## src/rtl/hdr_pair_aligner_pkg.sv

```systemverilog
`default_nettype none
// =============================================================================
// hdr_pkg : shared types and constants for hdr_pair_aligner  (rev 1.0)
// =============================================================================
package hdr_pkg;

  localparam int CNT_W = 16;

  typedef enum logic [0:0] {
    ALIGN  = 1'b0,
    STREAM = 1'b1
  } state_e;

  // Framing part of a stored entry; the full entry is {eop, sop, r, g, b}.
  typedef struct packed {
    logic eop;
    logic sop;
  } pix_ctl_t;

  function automatic int pix_width(input int dw);
    return 3 * dw + $bits(pix_ctl_t);
  endfunction

endpackage
`default_nettype wire

```

## src/rtl/hdr_pair_aligner_if.sv

```systemverilog
`default_nettype none
// =============================================================================
// hdr_pair_aligner_if : two Avalon-ST sinks plus the paired source  (rev 1.0)
// =============================================================================
interface hdr_pair_aligner_if #(
  parameter int DATA_WIDTH = 32
);
  logic                  asi_snk_0_valid_i;
  logic                  asi_snk_0_ready_o;
  logic [DATA_WIDTH-1:0] asi_snk_0_data_r_i;
  logic [DATA_WIDTH-1:0] asi_snk_0_data_g_i;
  logic [DATA_WIDTH-1:0] asi_snk_0_data_b_i;
  logic                  asi_snk_0_startofpacket_i;
  logic                  asi_snk_0_endofpacket_i;

  logic                  asi_snk_1_valid_i;
  logic                  asi_snk_1_ready_o;
  logic [DATA_WIDTH-1:0] asi_snk_1_data_r_i;
  logic [DATA_WIDTH-1:0] asi_snk_1_data_g_i;
  logic [DATA_WIDTH-1:0] asi_snk_1_data_b_i;
  logic                  asi_snk_1_startofpacket_i;
  logic                  asi_snk_1_endofpacket_i;

  logic                  aso_src_valid_o;
  logic                  aso_src_startofpacket_o;
  logic                  aso_src_endofpacket_o;
  logic [DATA_WIDTH-1:0] aso_src_0_data_r_o;
  logic [DATA_WIDTH-1:0] aso_src_0_data_g_o;
  logic [DATA_WIDTH-1:0] aso_src_0_data_b_o;
  logic [DATA_WIDTH-1:0] aso_src_1_data_r_o;
  logic [DATA_WIDTH-1:0] aso_src_1_data_g_o;
  logic [DATA_WIDTH-1:0] aso_src_1_data_b_o;

  modport master (
    output asi_snk_0_valid_i, asi_snk_0_data_r_i, asi_snk_0_data_g_i, asi_snk_0_data_b_i,
    output asi_snk_0_startofpacket_i, asi_snk_0_endofpacket_i,
    input  asi_snk_0_ready_o,
    output asi_snk_1_valid_i, asi_snk_1_data_r_i, asi_snk_1_data_g_i, asi_snk_1_data_b_i,
    output asi_snk_1_startofpacket_i, asi_snk_1_endofpacket_i,
    input  asi_snk_1_ready_o,
    input  aso_src_valid_o, aso_src_startofpacket_o, aso_src_endofpacket_o,
    input  aso_src_0_data_r_o, aso_src_0_data_g_o, aso_src_0_data_b_o,
    input  aso_src_1_data_r_o, aso_src_1_data_g_o, aso_src_1_data_b_o
  );

  modport slave (
    input  asi_snk_0_valid_i, asi_snk_0_data_r_i, asi_snk_0_data_g_i, asi_snk_0_data_b_i,
    input  asi_snk_0_startofpacket_i, asi_snk_0_endofpacket_i,
    output asi_snk_0_ready_o,
    input  asi_snk_1_valid_i, asi_snk_1_data_r_i, asi_snk_1_data_g_i, asi_snk_1_data_b_i,
    input  asi_snk_1_startofpacket_i, asi_snk_1_endofpacket_i,
    output asi_snk_1_ready_o,
    output aso_src_valid_o, aso_src_startofpacket_o, aso_src_endofpacket_o,
    output aso_src_0_data_r_o, aso_src_0_data_g_o, aso_src_0_data_b_o,
    output aso_src_1_data_r_o, aso_src_1_data_g_o, aso_src_1_data_b_o
  );

endinterface
`default_nettype wire

```

## src/rtl/hdr_pair_aligner_pix_fifo.sv

```systemverilog
`default_nettype none
// =============================================================================
// pix_fifo : synchronous FIFO with registered ready, async active-low reset  (rev 1.0)
// =============================================================================
module pix_fifo #(
  parameter int DATA_WIDTH = 98,
  parameter int FIFO_DEPTH = 16
) (
  input  logic                  clk,
  input  logic                  reset_n,
  input  logic                  wr_valid_i,
  input  logic [DATA_WIDTH-1:0] wr_data_i,
  output logic                  ready_o,
  input  logic                  pop_i,
  output logic [DATA_WIDTH-1:0] head_o,
  output logic                  empty_o
);

  localparam int             AW      = $clog2(FIFO_DEPTH);
  localparam logic [AW:0]    DEPTH_C = (AW + 1)'(FIFO_DEPTH);

  logic [DATA_WIDTH-1:0] mem_q [FIFO_DEPTH];
  logic [AW-1:0]         wr_ptr_q;
  logic [AW-1:0]         rd_ptr_q;
  logic [AW:0]           count_q;
  logic [AW:0]           count_d;
  logic                  ready_q;
  logic                  push;
  logic                  pop;

  assign push = wr_valid_i && ready_q;
  assign pop  = pop_i && (count_q != '0);

  always_comb begin
    count_d = count_q;
    case ({push, pop})
      2'b10:   count_d = count_q + 1'b1;
      2'b01:   count_d = count_q - 1'b1;
      default: count_d = count_q;
    endcase
  end

  always_ff @(posedge clk or negedge reset_n) begin
    if (!reset_n) begin
      wr_ptr_q <= '0;
      rd_ptr_q <= '0;
      count_q  <= '0;
      ready_q  <= 1'b0;
    end else begin
      if (push) wr_ptr_q <= wr_ptr_q + 1'b1;
      if (pop)  rd_ptr_q <= rd_ptr_q + 1'b1;
      count_q <= count_d;
      // Ready looks at next occupancy so a full FIFO drops ready on the filling edge.
      ready_q <= (count_d < DEPTH_C);
    end
  end

  always_ff @(posedge clk) begin
    if (push) mem_q[wr_ptr_q] <= wr_data_i;
  end

  assign ready_o = ready_q;
  assign head_o  = mem_q[rd_ptr_q];
  assign empty_o = (count_q == '0);

endmodule
`default_nettype wire

```

## src/rtl/hdr_pair_aligner.sv

```systemverilog
`default_nettype none
// =============================================================================
// hdr_pair_aligner : aligns two exposure streams on sop into one paired stream  (rev 1.0)
// Optional frame/error counters with `define HDR_PAIR_STATS_EN.
// =============================================================================
module hdr_pair_aligner
  import hdr_pkg::*;
#(
  parameter int DATA_WIDTH = 32,
  parameter int FIFO_DEPTH = 16
) (
  input  logic              clk,
  input  logic              reset_n,
  hdr_pair_aligner_if.slave bus,
  output logic              err_o
`ifdef HDR_PAIR_STATS_EN
  ,
  output logic [CNT_W-1:0]  frame_cnt_o,
  output logic [CNT_W-1:0]  err_cnt_o
`endif
);

  localparam int ENTRY_W = pix_width(DATA_WIDTH);

  typedef struct packed {
    pix_ctl_t              ctl;
    logic [DATA_WIDTH-1:0] r;
    logic [DATA_WIDTH-1:0] g;
    logic [DATA_WIDTH-1:0] b;
  } pix_t;

  pix_t   wr0, wr1, head0, head1;
  logic   empty0, empty1;
  logic   rdy0, rdy1;
  logic   pop0, pop1;
  logic   both_v;
  logic   emit, sop_d, eop_d, err_d;
  state_e state_q, state_d;

  logic                  valid_q, sop_q, eop_q, err_q;
  logic [DATA_WIDTH-1:0] r0_q, g0_q, b0_q, r1_q, g1_q, b1_q;

  assign wr0 = {bus.asi_snk_0_endofpacket_i, bus.asi_snk_0_startofpacket_i,
                bus.asi_snk_0_data_r_i, bus.asi_snk_0_data_g_i, bus.asi_snk_0_data_b_i};
  assign wr1 = {bus.asi_snk_1_endofpacket_i, bus.asi_snk_1_startofpacket_i,
                bus.asi_snk_1_data_r_i, bus.asi_snk_1_data_g_i, bus.asi_snk_1_data_b_i};

  pix_fifo #(
    .DATA_WIDTH (ENTRY_W),
    .FIFO_DEPTH (FIFO_DEPTH)
  ) u_fifo0 (
    .clk        (clk),
    .reset_n    (reset_n),
    .wr_valid_i (bus.asi_snk_0_valid_i),
    .wr_data_i  (wr0),
    .ready_o    (rdy0),
    .pop_i      (pop0),
    .head_o     (head0),
    .empty_o    (empty0)
  );

  pix_fifo #(
    .DATA_WIDTH (ENTRY_W),
    .FIFO_DEPTH (FIFO_DEPTH)
  ) u_fifo1 (
    .clk        (clk),
    .reset_n    (reset_n),
    .wr_valid_i (bus.asi_snk_1_valid_i),
    .wr_data_i  (wr1),
    .ready_o    (rdy1),
    .pop_i      (pop1),
    .head_o     (head1),
    .empty_o    (empty1)
  );

  assign bus.asi_snk_0_ready_o = rdy0;
  assign bus.asi_snk_1_ready_o = rdy1;
  assign both_v = !empty0 && !empty1;

  always_ff @(posedge clk or negedge reset_n) begin
    if (!reset_n) state_q <= ALIGN;
    else          state_q <= state_d;
  end

  always_comb begin
    state_d = state_q;
    case (state_q)
      ALIGN: begin
        if (both_v && head0.ctl.sop && head1.ctl.sop && !(head0.ctl.eop && head1.ctl.eop))
          state_d = STREAM;
      end
      STREAM: begin
        if (both_v && (head0.ctl.sop || head1.ctl.sop || head0.ctl.eop || head1.ctl.eop))
          state_d = ALIGN;
      end
      default: state_d = ALIGN;
    endcase
  end

  always_comb begin
    pop0  = 1'b0;
    pop1  = 1'b0;
    emit  = 1'b0;
    sop_d = 1'b0;
    eop_d = 1'b0;
    err_d = 1'b0;
    case (state_q)
      ALIGN: begin
        if (both_v && head0.ctl.sop && head1.ctl.sop) begin
          pop0  = 1'b1;
          pop1  = 1'b1;
          emit  = 1'b1;
          sop_d = 1'b1;
          eop_d = head0.ctl.eop && head1.ctl.eop;
        end else begin
          // Each side independently drops beats until it reaches a frame start.
          pop0 = !empty0 && !head0.ctl.sop;
          pop1 = !empty1 && !head1.ctl.sop;
        end
      end
      STREAM: begin
        if (both_v) begin
          if (head0.ctl.sop || head1.ctl.sop) begin
            err_d = 1'b1;
          end else begin
            pop0  = 1'b1;
            pop1  = 1'b1;
            emit  = 1'b1;
            eop_d = head0.ctl.eop || head1.ctl.eop;
            err_d = head0.ctl.eop ^ head1.ctl.eop;
          end
        end
      end
      default: ;
    endcase
  end

  always_ff @(posedge clk or negedge reset_n) begin
    if (!reset_n) begin
      valid_q <= 1'b0;
      sop_q   <= 1'b0;
      eop_q   <= 1'b0;
      err_q   <= 1'b0;
      r0_q    <= '0;
      g0_q    <= '0;
      b0_q    <= '0;
      r1_q    <= '0;
      g1_q    <= '0;
      b1_q    <= '0;
    end else begin
      valid_q <= emit;
      sop_q   <= emit && sop_d;
      eop_q   <= emit && eop_d;
      err_q   <= err_d;
      r0_q    <= emit ? head0.r : '0;
      g0_q    <= emit ? head0.g : '0;
      b0_q    <= emit ? head0.b : '0;
      r1_q    <= emit ? head1.r : '0;
      g1_q    <= emit ? head1.g : '0;
      b1_q    <= emit ? head1.b : '0;
    end
  end

  assign bus.aso_src_valid_o         = valid_q;
  assign bus.aso_src_startofpacket_o = sop_q;
  assign bus.aso_src_endofpacket_o   = eop_q;
  assign bus.aso_src_0_data_r_o      = r0_q;
  assign bus.aso_src_0_data_g_o      = g0_q;
  assign bus.aso_src_0_data_b_o      = b0_q;
  assign bus.aso_src_1_data_r_o      = r1_q;
  assign bus.aso_src_1_data_g_o      = g1_q;
  assign bus.aso_src_1_data_b_o      = b1_q;
  assign err_o                       = err_q;

`ifdef HDR_PAIR_STATS_EN
  logic [CNT_W-1:0] frame_cnt_q;
  logic [CNT_W-1:0] err_cnt_q;

  always_ff @(posedge clk or negedge reset_n) begin
    if (!reset_n) begin
      frame_cnt_q <= '0;
      err_cnt_q   <= '0;
    end else begin
      if (emit && eop_d) frame_cnt_q <= frame_cnt_q + 1'b1;
      if (err_d)         err_cnt_q   <= err_cnt_q + 1'b1;
    end
  end

  assign frame_cnt_o = frame_cnt_q;
  assign err_cnt_o   = err_cnt_q;
`endif

endmodule
`default_nettype wire
```

## src/flat_wrapper.sv

```systemverilog
// flat-port wrapper written by rule: the top's interface ports become plain ports
module hdr_pair_aligner_flat import hdr_pkg::*;
#(
  parameter int DATA_WIDTH = 32,
  parameter int FIFO_DEPTH = 16
)
  (clk, reset_n, err_o, bus_asi_snk_0_valid_i, bus_asi_snk_0_data_r_i, bus_asi_snk_0_data_g_i, bus_asi_snk_0_data_b_i, bus_asi_snk_0_startofpacket_i, bus_asi_snk_0_endofpacket_i, bus_asi_snk_0_ready_o, bus_asi_snk_1_valid_i, bus_asi_snk_1_data_r_i, bus_asi_snk_1_data_g_i, bus_asi_snk_1_data_b_i, bus_asi_snk_1_startofpacket_i, bus_asi_snk_1_endofpacket_i, bus_asi_snk_1_ready_o, bus_aso_src_valid_o, bus_aso_src_startofpacket_o, bus_aso_src_endofpacket_o, bus_aso_src_0_data_r_o, bus_aso_src_0_data_g_o, bus_aso_src_0_data_b_o, bus_aso_src_1_data_r_o, bus_aso_src_1_data_g_o, bus_aso_src_1_data_b_o);
  hdr_pair_aligner_if #(.DATA_WIDTH(DATA_WIDTH)) bus_i ();
  input  logic clk;
  input  logic reset_n;
  output logic err_o;
  input wire logic [$bits(bus_i.asi_snk_0_valid_i)-1:0] bus_asi_snk_0_valid_i;
  input wire logic [$bits(bus_i.asi_snk_0_data_r_i)-1:0] bus_asi_snk_0_data_r_i;
  input wire logic [$bits(bus_i.asi_snk_0_data_g_i)-1:0] bus_asi_snk_0_data_g_i;
  input wire logic [$bits(bus_i.asi_snk_0_data_b_i)-1:0] bus_asi_snk_0_data_b_i;
  input wire logic [$bits(bus_i.asi_snk_0_startofpacket_i)-1:0] bus_asi_snk_0_startofpacket_i;
  input wire logic [$bits(bus_i.asi_snk_0_endofpacket_i)-1:0] bus_asi_snk_0_endofpacket_i;
  output wire logic [$bits(bus_i.asi_snk_0_ready_o)-1:0] bus_asi_snk_0_ready_o;
  input wire logic [$bits(bus_i.asi_snk_1_valid_i)-1:0] bus_asi_snk_1_valid_i;
  input wire logic [$bits(bus_i.asi_snk_1_data_r_i)-1:0] bus_asi_snk_1_data_r_i;
  input wire logic [$bits(bus_i.asi_snk_1_data_g_i)-1:0] bus_asi_snk_1_data_g_i;
  input wire logic [$bits(bus_i.asi_snk_1_data_b_i)-1:0] bus_asi_snk_1_data_b_i;
  input wire logic [$bits(bus_i.asi_snk_1_startofpacket_i)-1:0] bus_asi_snk_1_startofpacket_i;
  input wire logic [$bits(bus_i.asi_snk_1_endofpacket_i)-1:0] bus_asi_snk_1_endofpacket_i;
  output wire logic [$bits(bus_i.asi_snk_1_ready_o)-1:0] bus_asi_snk_1_ready_o;
  output wire logic [$bits(bus_i.aso_src_valid_o)-1:0] bus_aso_src_valid_o;
  output wire logic [$bits(bus_i.aso_src_startofpacket_o)-1:0] bus_aso_src_startofpacket_o;
  output wire logic [$bits(bus_i.aso_src_endofpacket_o)-1:0] bus_aso_src_endofpacket_o;
  output wire logic [$bits(bus_i.aso_src_0_data_r_o)-1:0] bus_aso_src_0_data_r_o;
  output wire logic [$bits(bus_i.aso_src_0_data_g_o)-1:0] bus_aso_src_0_data_g_o;
  output wire logic [$bits(bus_i.aso_src_0_data_b_o)-1:0] bus_aso_src_0_data_b_o;
  output wire logic [$bits(bus_i.aso_src_1_data_r_o)-1:0] bus_aso_src_1_data_r_o;
  output wire logic [$bits(bus_i.aso_src_1_data_g_o)-1:0] bus_aso_src_1_data_g_o;
  output wire logic [$bits(bus_i.aso_src_1_data_b_o)-1:0] bus_aso_src_1_data_b_o;
  assign bus_i.asi_snk_0_valid_i = bus_asi_snk_0_valid_i;
  assign bus_i.asi_snk_0_data_r_i = bus_asi_snk_0_data_r_i;
  assign bus_i.asi_snk_0_data_g_i = bus_asi_snk_0_data_g_i;
  assign bus_i.asi_snk_0_data_b_i = bus_asi_snk_0_data_b_i;
  assign bus_i.asi_snk_0_startofpacket_i = bus_asi_snk_0_startofpacket_i;
  assign bus_i.asi_snk_0_endofpacket_i = bus_asi_snk_0_endofpacket_i;
  assign bus_asi_snk_0_ready_o = bus_i.asi_snk_0_ready_o;
  assign bus_i.asi_snk_1_valid_i = bus_asi_snk_1_valid_i;
  assign bus_i.asi_snk_1_data_r_i = bus_asi_snk_1_data_r_i;
  assign bus_i.asi_snk_1_data_g_i = bus_asi_snk_1_data_g_i;
  assign bus_i.asi_snk_1_data_b_i = bus_asi_snk_1_data_b_i;
  assign bus_i.asi_snk_1_startofpacket_i = bus_asi_snk_1_startofpacket_i;
  assign bus_i.asi_snk_1_endofpacket_i = bus_asi_snk_1_endofpacket_i;
  assign bus_asi_snk_1_ready_o = bus_i.asi_snk_1_ready_o;
  assign bus_aso_src_valid_o = bus_i.aso_src_valid_o;
  assign bus_aso_src_startofpacket_o = bus_i.aso_src_startofpacket_o;
  assign bus_aso_src_endofpacket_o = bus_i.aso_src_endofpacket_o;
  assign bus_aso_src_0_data_r_o = bus_i.aso_src_0_data_r_o;
  assign bus_aso_src_0_data_g_o = bus_i.aso_src_0_data_g_o;
  assign bus_aso_src_0_data_b_o = bus_i.aso_src_0_data_b_o;
  assign bus_aso_src_1_data_r_o = bus_i.aso_src_1_data_r_o;
  assign bus_aso_src_1_data_g_o = bus_i.aso_src_1_data_g_o;
  assign bus_aso_src_1_data_b_o = bus_i.aso_src_1_data_b_o;
  hdr_pair_aligner #(.DATA_WIDTH(DATA_WIDTH), .FIFO_DEPTH(FIFO_DEPTH)) u_core (.clk(clk), .reset_n(reset_n), .bus(bus_i), .err_o(err_o));
endmodule
```

## config.mk

```make
export PLATFORM = asap7
export DESIGN_NAME = hdr_pair_aligner_flat
export DESIGN_NICKNAME = d
export VERILOG_FILES = /design/src/rtl/hdr_pair_aligner_pkg.sv /design/src/rtl/hdr_pair_aligner_if.sv /design/src/rtl/hdr_pair_aligner_pix_fifo.sv /design/src/rtl/hdr_pair_aligner.sv /design/src/flat_wrapper.sv
export SDC_FILE = /design/constraint.sdc
export NUM_CORES = 2
export LEC_CHECK = 0
export BUFFER_PORTS_ARGS = -buffer_cell BUFx2_ASAP7_75t_R
export CAP_MARGIN = 15
export CORE_MARGIN = 1
export CORE_UTILIZATION = 25
export CORNER = TC
export DETAILED_ROUTE_END_ITERATION = 8
export MAX_ROUTING_LAYER = M5
export SYNTH_ARGS = -nofsm -noshare
export SYNTH_HDL_FRONTEND = slang
export SYNTH_SLANG_ARGS = --single-unit
```

## constraint.sdc

```tcl
# times in ps, capacitances in fF
create_clock -name clk -period 630 [get_ports clk]
set_clock_uncertainty 15 [all_clocks]
set_input_delay 94.5 -clock clk [delete_from_list [all_inputs] [get_ports clk]]
set_output_delay 94.5 -clock clk [all_outputs]
set_load 2 [all_outputs]
```

Word level (Yosys, flattened, before mapping):

Memory sizes are Yosys's and may differ from the RTL's.
Cells that the tools add are included.

* memory bits (writable): 3136
* flip-flop bits (word level): 225
* memories: 2
* input bits: 200
* output and inout bits: 198
* word-level logic and storage cells: 95

Memory list
* u_core.u_fifo0.mem_q: depth 16, bits a word 98, rd ports 1, clocked after Yosys merged registers in 0, wr ports 1, line hdr_pair_aligner_pix_fifo.sv:22 `logic [DATA_WIDTH-1:0] mem_q [FIFO_DEPTH];`
* u_core.u_fifo1.mem_q: depth 16, bits a word 98, rd ports 1, clocked after Yosys merged registers in 0, wr ports 1, line hdr_pair_aligner_pix_fifo.sv:22

* $add $sub $neg: 8
* order comparisons: 2
* equal/unequal tests: 4
* reduce and logical (&&, ||, !) cells: 27
* muxes and demuxes: 31
* bitwise operators: 2

Operator list (number)
* $mux 32: 6
* $pmux 5 s2: 2
* $mux 1: 18
* $add 4x1->4 const B: 4
* $logic_and 1x1->1: 14
* $add 5x1->5 const B: 2
* $logic_not 5->1: 2
* $lt 5x5->1 const B: 2
* $pmux 1 s2: 5
* $reduce_bool 5->1: 2
* $sub 5x1->5 const B: 2
* $logic_not 1->1: 5
* $eq 2x1->1 const B: 2
* $eq 2x2->1 const B: 2
* $logic_or 1x1->1: 4
* $not 1->1: 1
* $xor 1x1->1: 1

Logic depth before layout (Yosys ltp):

* word-level depth: 11
* depth in mapped cells: 16
* mapped depth without buffers: 13

By module:

Synthesis repeated with hierarchy kept, for this count alone.

* cells, all modules: 16485
* area, all modules: 2160.508 um2

Modules (own cells, without submodules)
* pix_fifo (u_core.u_fifo0): instances 1, area an instance 1028.619 um2, sequential area each 462.536 um2, cells an instance 7940
* pix_fifo (u_core.u_fifo1): instances 1, area an instance 1025.353 um2, sequential area each 462.536 um2, cells an instance 7918
* hdr_pair_aligner: instances 1, area an instance 106.536 um2, sequential area each 74.679 um2, cells an instance 627

Least setup slack after synthesis:

No wires, ideal clock.

* path type: register to register
* start: register u_core.u_fifo0.rd_ptr_q[2]
* end: register u_core.u_fifo1.count_q[3]
* slack: 124.6 ps
* clock period less this slack: 505.4 ps
* arrival time: 471.5 ps
* required time: 596.1 ps
* cell stages (with the launch flop): 16
* library setup time: 18.9 ps
* buffers on the path: 2
* cells stage by stage: DFFASRHQNx1 INVx1 BUFx3 OA211x2 OA33x2 NAND2x1 OR5x1 BUFx6f NAND2x1 AND2x2 FAx1 INVx1 FAx1 AND2x2 AO32x1 XNOR2x2

* word-level cells in the longest chain between the ends: 8
* elaborated cells between the ends (all ways): 12
* classes of those cells: eq/ne (2); mux (5); reduce/logical (4); memory (1)

RTL lines
* start: declaration: line hdr_pair_aligner_pix_fifo.sv:24 `logic [AW-1:0] rd_ptr_q;`
* start signal: assignment: line hdr_pair_aligner_pix_fifo.sv:51 `if (pop) rd_ptr_q <= rd_ptr_q + 1'b1;`
* $mem_v2 16x98 (*)
* $logic_or 1x1->1 or $logic_and 1x1->1 (tied branches): line hdr_pair_aligner.sv:123, hdr_pair_aligner.sv:109
* $mux 1 or $logic_and 1x1->1 (tied branches): line hdr_pair_aligner.sv:123, hdr_pair_aligner.sv:109
* $mux 1, on equally long branches: line hdr_pair_aligner.sv:122, hdr_pair_aligner.sv:109
* $pmux 1 s2 (*): line hdr_pair_aligner.sv:107 `case (state_q)`
* $logic_and 1x1->1 (*): line hdr_pair_aligner_pix_fifo.sv:32 `assign pop = pop_i && (count_q != '0);`
* $eq 2x1->1 or $eq 2x2->1 (tied branches): line hdr_pair_aligner_pix_fifo.sv:36 `case ({push, pop})`
* $pmux 5 s2 (*): line hdr_pair_aligner_pix_fifo.sv:36
* end signal: assignment: line hdr_pair_aligner_pix_fifo.sv:52 `count_q <= count_d;`
* end: declaration: line hdr_pair_aligner_pix_fifo.sv:25 `logic [AW:0] count_q;`

Mark *: on every way between the ends. The rest lies on a longest branch, timed or not.
A chain may end at the register's enable or synchronous reset.

Worst setup path after layout:

* start: register u_core.u_fifo1.rd_ptr_q[0]
* end: register u_core.b1_q[7] (netlist: u_core.bus.aso_src_1_data_b_o[7])

* word-level cells in the longest chain between the ends: 6
* elaborated cells between the ends (all ways): 8
* classes of those cells: mux (5); reduce/logical (2); memory (1)

RTL lines
* start: declaration: line hdr_pair_aligner_pix_fifo.sv:24
* start signal: assignment: line hdr_pair_aligner_pix_fifo.sv:51
* $mem_v2 16x98 (*)
* $logic_or 1x1->1: line hdr_pair_aligner.sv:123 `if (head0.ctl.sop || head1.ctl.sop) begin`
* $mux 1: line hdr_pair_aligner.sv:123
* $mux 1: line hdr_pair_aligner.sv:122 `if (both_v) begin`
* $pmux 1 s2: line hdr_pair_aligner.sv:107
* $mux 32 (*): line hdr_pair_aligner.sv:160 `b1_q <= emit ? head1.b : '0;`
* end signal: assignment: line hdr_pair_aligner.sv:160
* end: declaration: line hdr_pair_aligner.sv:41 `logic [DATA_WIDTH-1:0] r0_q, g0_q, b0_q, r1_q, g1_q, b1_q;`

Marked as above.

==> impl_metrics.ini <==
[sta]
setup_total_negative_slack_ps = 0
final_period_demand_of_the_worst_path_ps = 598
finalHoldViolations = 0
finalSetupViolCount = 0
worst_slack_ps = 32.0
share_of_the_clock_period_used_by_the_worst_path_after_layout_pct = 94.9
final_max_slew_viol_count = 108
worst_pin_slew_ps = 371
holdWs_ps = 26.3
rsz0062_at_grt = false
max_slew_margin_pct = -15.8
achievable-frequency_mhz = 1670

[power]
leakage_uw = 1.97
power.density_nw_per_um2 = 15200
vdd_ir_drop_max_mv = 6.04

[yosys]
dominant_synthesized_flop_cell = DFFHQNx1_ASAP7_75t_R
instance_count_of_the_mapped_netlist = 17262
postSynthAreaPerCell_um2 = 0.127
synth.yosys.seq_area_share_pct = 45.5
yosysWarnings = 1
ys_ff_latch = 3361
synth.cell_area_um2 = 2200
synth.lib_cells_used.distinct = 40
async_reset_ff_share_pct = 6.69

[final_layout]
num_antenna_cells = 0
post-route-cell-area_um2 = 2380
layout.core_utilization_pct = 27.2
design.final.nets = 17988
drive_gt1_share_pct = 26.9
areaGrowthSynthToFinish_pct = 8.28

[setup_path]
critPathKind = register to register
critPathCapture = u_core.bus.aso_src_1_data_b_o[7]
timing.critical_path.from_type = register
worst-path-max-fanout = 88
worst_ep_arrival_time_ps = 700
r2r-start = u_core.u_fifo1.rd_ptr_q[0]
ff2ff_setup_slack_ps = 32
end_kind = register
crit-reg2reg-capture = u_core.bus.aso_src_1_data_b_o[7]
worst_r2r_path_depth = 9
worst_setup_sp = u_core.u_fifo1.rd_ptr_q[0]
critical_path_required_ps = 732

[route]
totalWireLength_mm = 53.9
m3_wirelength_mm = 26.0
wire_per_inst_um = 2.81
postRouteAntennaNets = 0
dr.pass1.iters = 4
route.detailed.vias_per_inst = 7.68
via_count = 147187
detail_route.wirelength.m2_mm = 23.0
m4_wirelength_mm = 4.04
detail_route.iter0.violations = 3228
detail_route.drc_violations = 0

[floorplanning]
start_util_pct = 25.1
floorplan.core_area_um2 = 8750
die_h_um = 95.8
dieArea_um2 = 9170
ioPinCount = 398
dieWidth_um = 95.8
fp-row-count = 346

[cts]
postCtsHoldBufs = 945
cts.clk_slew.worst_paths_ps = 18
cts_root_buf = BUFx24_ASAP7_75t_R
clock-sinks = 3361
tritoncts = built
longest_clk_path_bufs = 4
cts_htree_levels = 4
insertion_delay_ps = 150
post-cts-setup-buffer-count = 0
tritoncts.num_buffers = 192

[job]
max_cap_viol_count = 0

[min_path]
min_path_type = input pin to asynchronous set/reset pin

[placed_design]
dpl_worst_slack_ps = 72.6
post-dp-hpwl_mm = 30.6
globalplace.congestion = 0.579
placed_inst_area_um2 = 2200
portBuffers = 397

[outcome]
status = finished with violations
violations = slew limit

[grt]
globalRouteTotalUtil_pct = 8.75
grt_overflow_total = 0
wire_length_of_the_first_global_routing_pass_mm = 78.6
first_global_vias = 130055
grt_start_max_net_pins = 180
[logic make-up after synthesis]
family	Yosys count	share of synthesized area [%]
AOI/OAI and AO/OA	5893	25.3
xor gates and xnor gates	20	0.147
adders and majority gates	4	0.0371
buffers and inverters	2520	7.27
DFF	3361	45.5
other	1	0.00199
and+or+nand+nor	5463	21.8
[cell usage in the layout, fill, tap and decap left out, types with 3 or more instances in the layout]
| cell | instances |
|---|---|
| INVx1_ASAP7_75t_R | 943 |
| CKINVDCx20_ASAP7_75t_R | 5 |
| AO22x1_ASAP7_75t_R | 4 |
| CKINVDCx14_ASAP7_75t_R | 3 |
| BUFx10_ASAP7_75t_R | 70 |
| AO32x1_ASAP7_75t_R | 3 |
| AND4x1_ASAP7_75t_R | 10 |
| INVx6_ASAP7_75t_R | 4 |
| XNOR2x2_ASAP7_75t_R | 16 |
| AND3x1_ASAP7_75t_R | 95 |
| OR3x1_ASAP7_75t_R | 395 |
| INVx4_ASAP7_75t_R | 8 |
| INVx3_ASAP7_75t_R | 22 |
| BUFx2_ASAP7_75t_R | 1372 |
| OA211x2_ASAP7_75t_R | 838 |
| NAND2x1_ASAP7_75t_R | 546 |
| AND5x1_ASAP7_75t_R | 4 |
| OR2x2_ASAP7_75t_R | 197 |
| XOR2x2_ASAP7_75t_R | 3 |
| CKINVDCx5p33_ASAP7_75t_R | 3 |
| BUFx4f_ASAP7_75t_R | 26 |
| BUFx3_ASAP7_75t_R | 168 |
| BUFx6f_ASAP7_75t_R | 126 |
| OA33x2_ASAP7_75t_R | 4 |
| OAI21x1_ASAP7_75t_R | 196 |
| TIEHIx1_ASAP7_75t_R | 225 |
| DFFASRHQNx1_ASAP7_75t_R | 225 |
| AO21x1_ASAP7_75t_R | 4182 |
| BUFx8_ASAP7_75t_R | 4 |
| DFFHQNx1_ASAP7_75t_R | 3136 |
| INVx5_ASAP7_75t_R | 7 |
| NOR2x1_ASAP7_75t_R | 3144 |
| AOI21x1_ASAP7_75t_R | 4 |
| BUFx24_ASAP7_75t_R | 212 |
| FAx1_ASAP7_75t_R | 4 |
| AND2x2_ASAP7_75t_R | 1065 |
| OA21x2_ASAP7_75t_R | 661 |
[worst min-delay path by stage]
stage,start,endpoint,slack [ps]
after floorplan,u_core.u_fifo1.count_q[1],u_core.u_fifo1.count_q[1],44
after global placement,u_core.u_fifo0.count_q[1],u_core.u_fifo0.count_q[1],46
after detailed placement,u_core.u_fifo1.count_q[1],u_core.u_fifo1.count_q[1],47
after CTS,bus_asi_snk_0_data_r_i[5],u_core.u_fifo0.mem_q[0][69],0.03
after global routing,bus_asi_snk_1_data_g_i[7],u_core.u_fifo1.mem_q[5][39],19
final,reset_n,u_core.bus.aso_src_0_data_r_o[25],26
[state kept, by name, summed over array words and instances, names as in the netlist]
name and cells:
u_core.bus.aso_src_0_data_r_o 32, u_core.u_fifo0.ready_o 1, u_core.u_fifo1.count_q 5, u_core.u_fifo0.rd_ptr_q 4, u_core.bus.aso_src_valid_o 1, u_core.u_fifo0.mem_q 1568
u_core.bus.aso_src_1_data_b_o 32, u_core.u_fifo1.mem_q 1568, u_core.bus.aso_src_endofpacket_o 1, u_core.u_fifo0.wr_ptr_q 4, u_core.u_fifo1.wr_ptr_q 4, u_core.err_o 1
u_core.u_fifo1.rd_ptr_q 4, u_core.bus.aso_src_1_data_g_o 32, u_core.bus.aso_src_0_data_g_o 32, u_core.u_fifo1.ready_o 1, u_core.u_fifo0.count_q 5, u_core.bus.aso_src_0_data_b_o 32
u_core.state_q 1, u_core.bus.aso_src_1_data_r_o 32, u_core.bus.aso_src_startofpacket_o 1
[critical path, stage by stage (launching register included)]
cell	delay (ps)
DFFASRHQNx1_ASAP7_75t_R	119
BUFx3_ASAP7_75t_R	61
BUFx6f_ASAP7_75t_R	38
AND2x2_ASAP7_75t_R	73
AO21x1_ASAP7_75t_R	23
OR2x2_ASAP7_75t_R	22
OA211x2_ASAP7_75t_R	35
OR3x1_ASAP7_75t_R	31
INVx1_ASAP7_75t_R	11
OA21x2_ASAP7_75t_R	21
[per-layer routing]
metal  track usage [%]  vias up  part of all wire [%]
M1                   -    57522                     -
M2                16.8    82874                    43
M3                13.9     6211                    48
M4                1.15      580                   7.5
M5               0.711        0                   1.5
M6                   -        0                     0
M7                   -        -                     0
[report_power, final]
group | internal (uW) | total, uW | switching, uW
clock | 3720 | 6140 | 2420
sequential | 12000 | 14200 | 2180
combinational | 9000 | 15900 | 6890
[per-stage QoR]
stage / total power (uW) / instances
detailed placement: 29900 / 17856
finish: 36200 / 19162
global placement: 29900 / 17856
floorplan: 28300 / 17486
CTS: 36200 / 19159
global route: 37400 / 19162
[final cells by class]
cell class / instances / area, um^2
Fill cell: 36714 / 6370
Tie cell: 225 / 9.84
Inverter: 951 / 42.1
Sequential cell: 3361 / 1000
Clock buffer: 305 / 104
Clock inverter: 53 / 10.6
Timing Repair Buffer: 1673 / 140
Multi-Input combinational cell: 11380 / 1040
Tap cell: 1214 / 35.4
[cells in the mapped netlist, drive strengths merged (10+ instances only)]
library cell | instances | share of area, %
AND4 | 10 | 0.046
OR3 | 395 | 1.6
DFFASRHQN | 225 | 3.9
NOR2 | 3145 | 13
NAND2 | 546 | 2.2
AND2 | 1065 | 4.2
BUF | 1569 | 5.4
OA211 | 838 | 4.4
AND3 | 96 | 0.39
INV | 951 | 1.9
AO21 | 4182 | 17
OR2 | 197 | 0.78
XNOR2 | 17 | 0.12
OA21 | 661 | 3.1
OAI21 | 196 | 1.0
DFFHQN | 3136 | 42
Note: power is estimated with default switching activity, not from simulation.
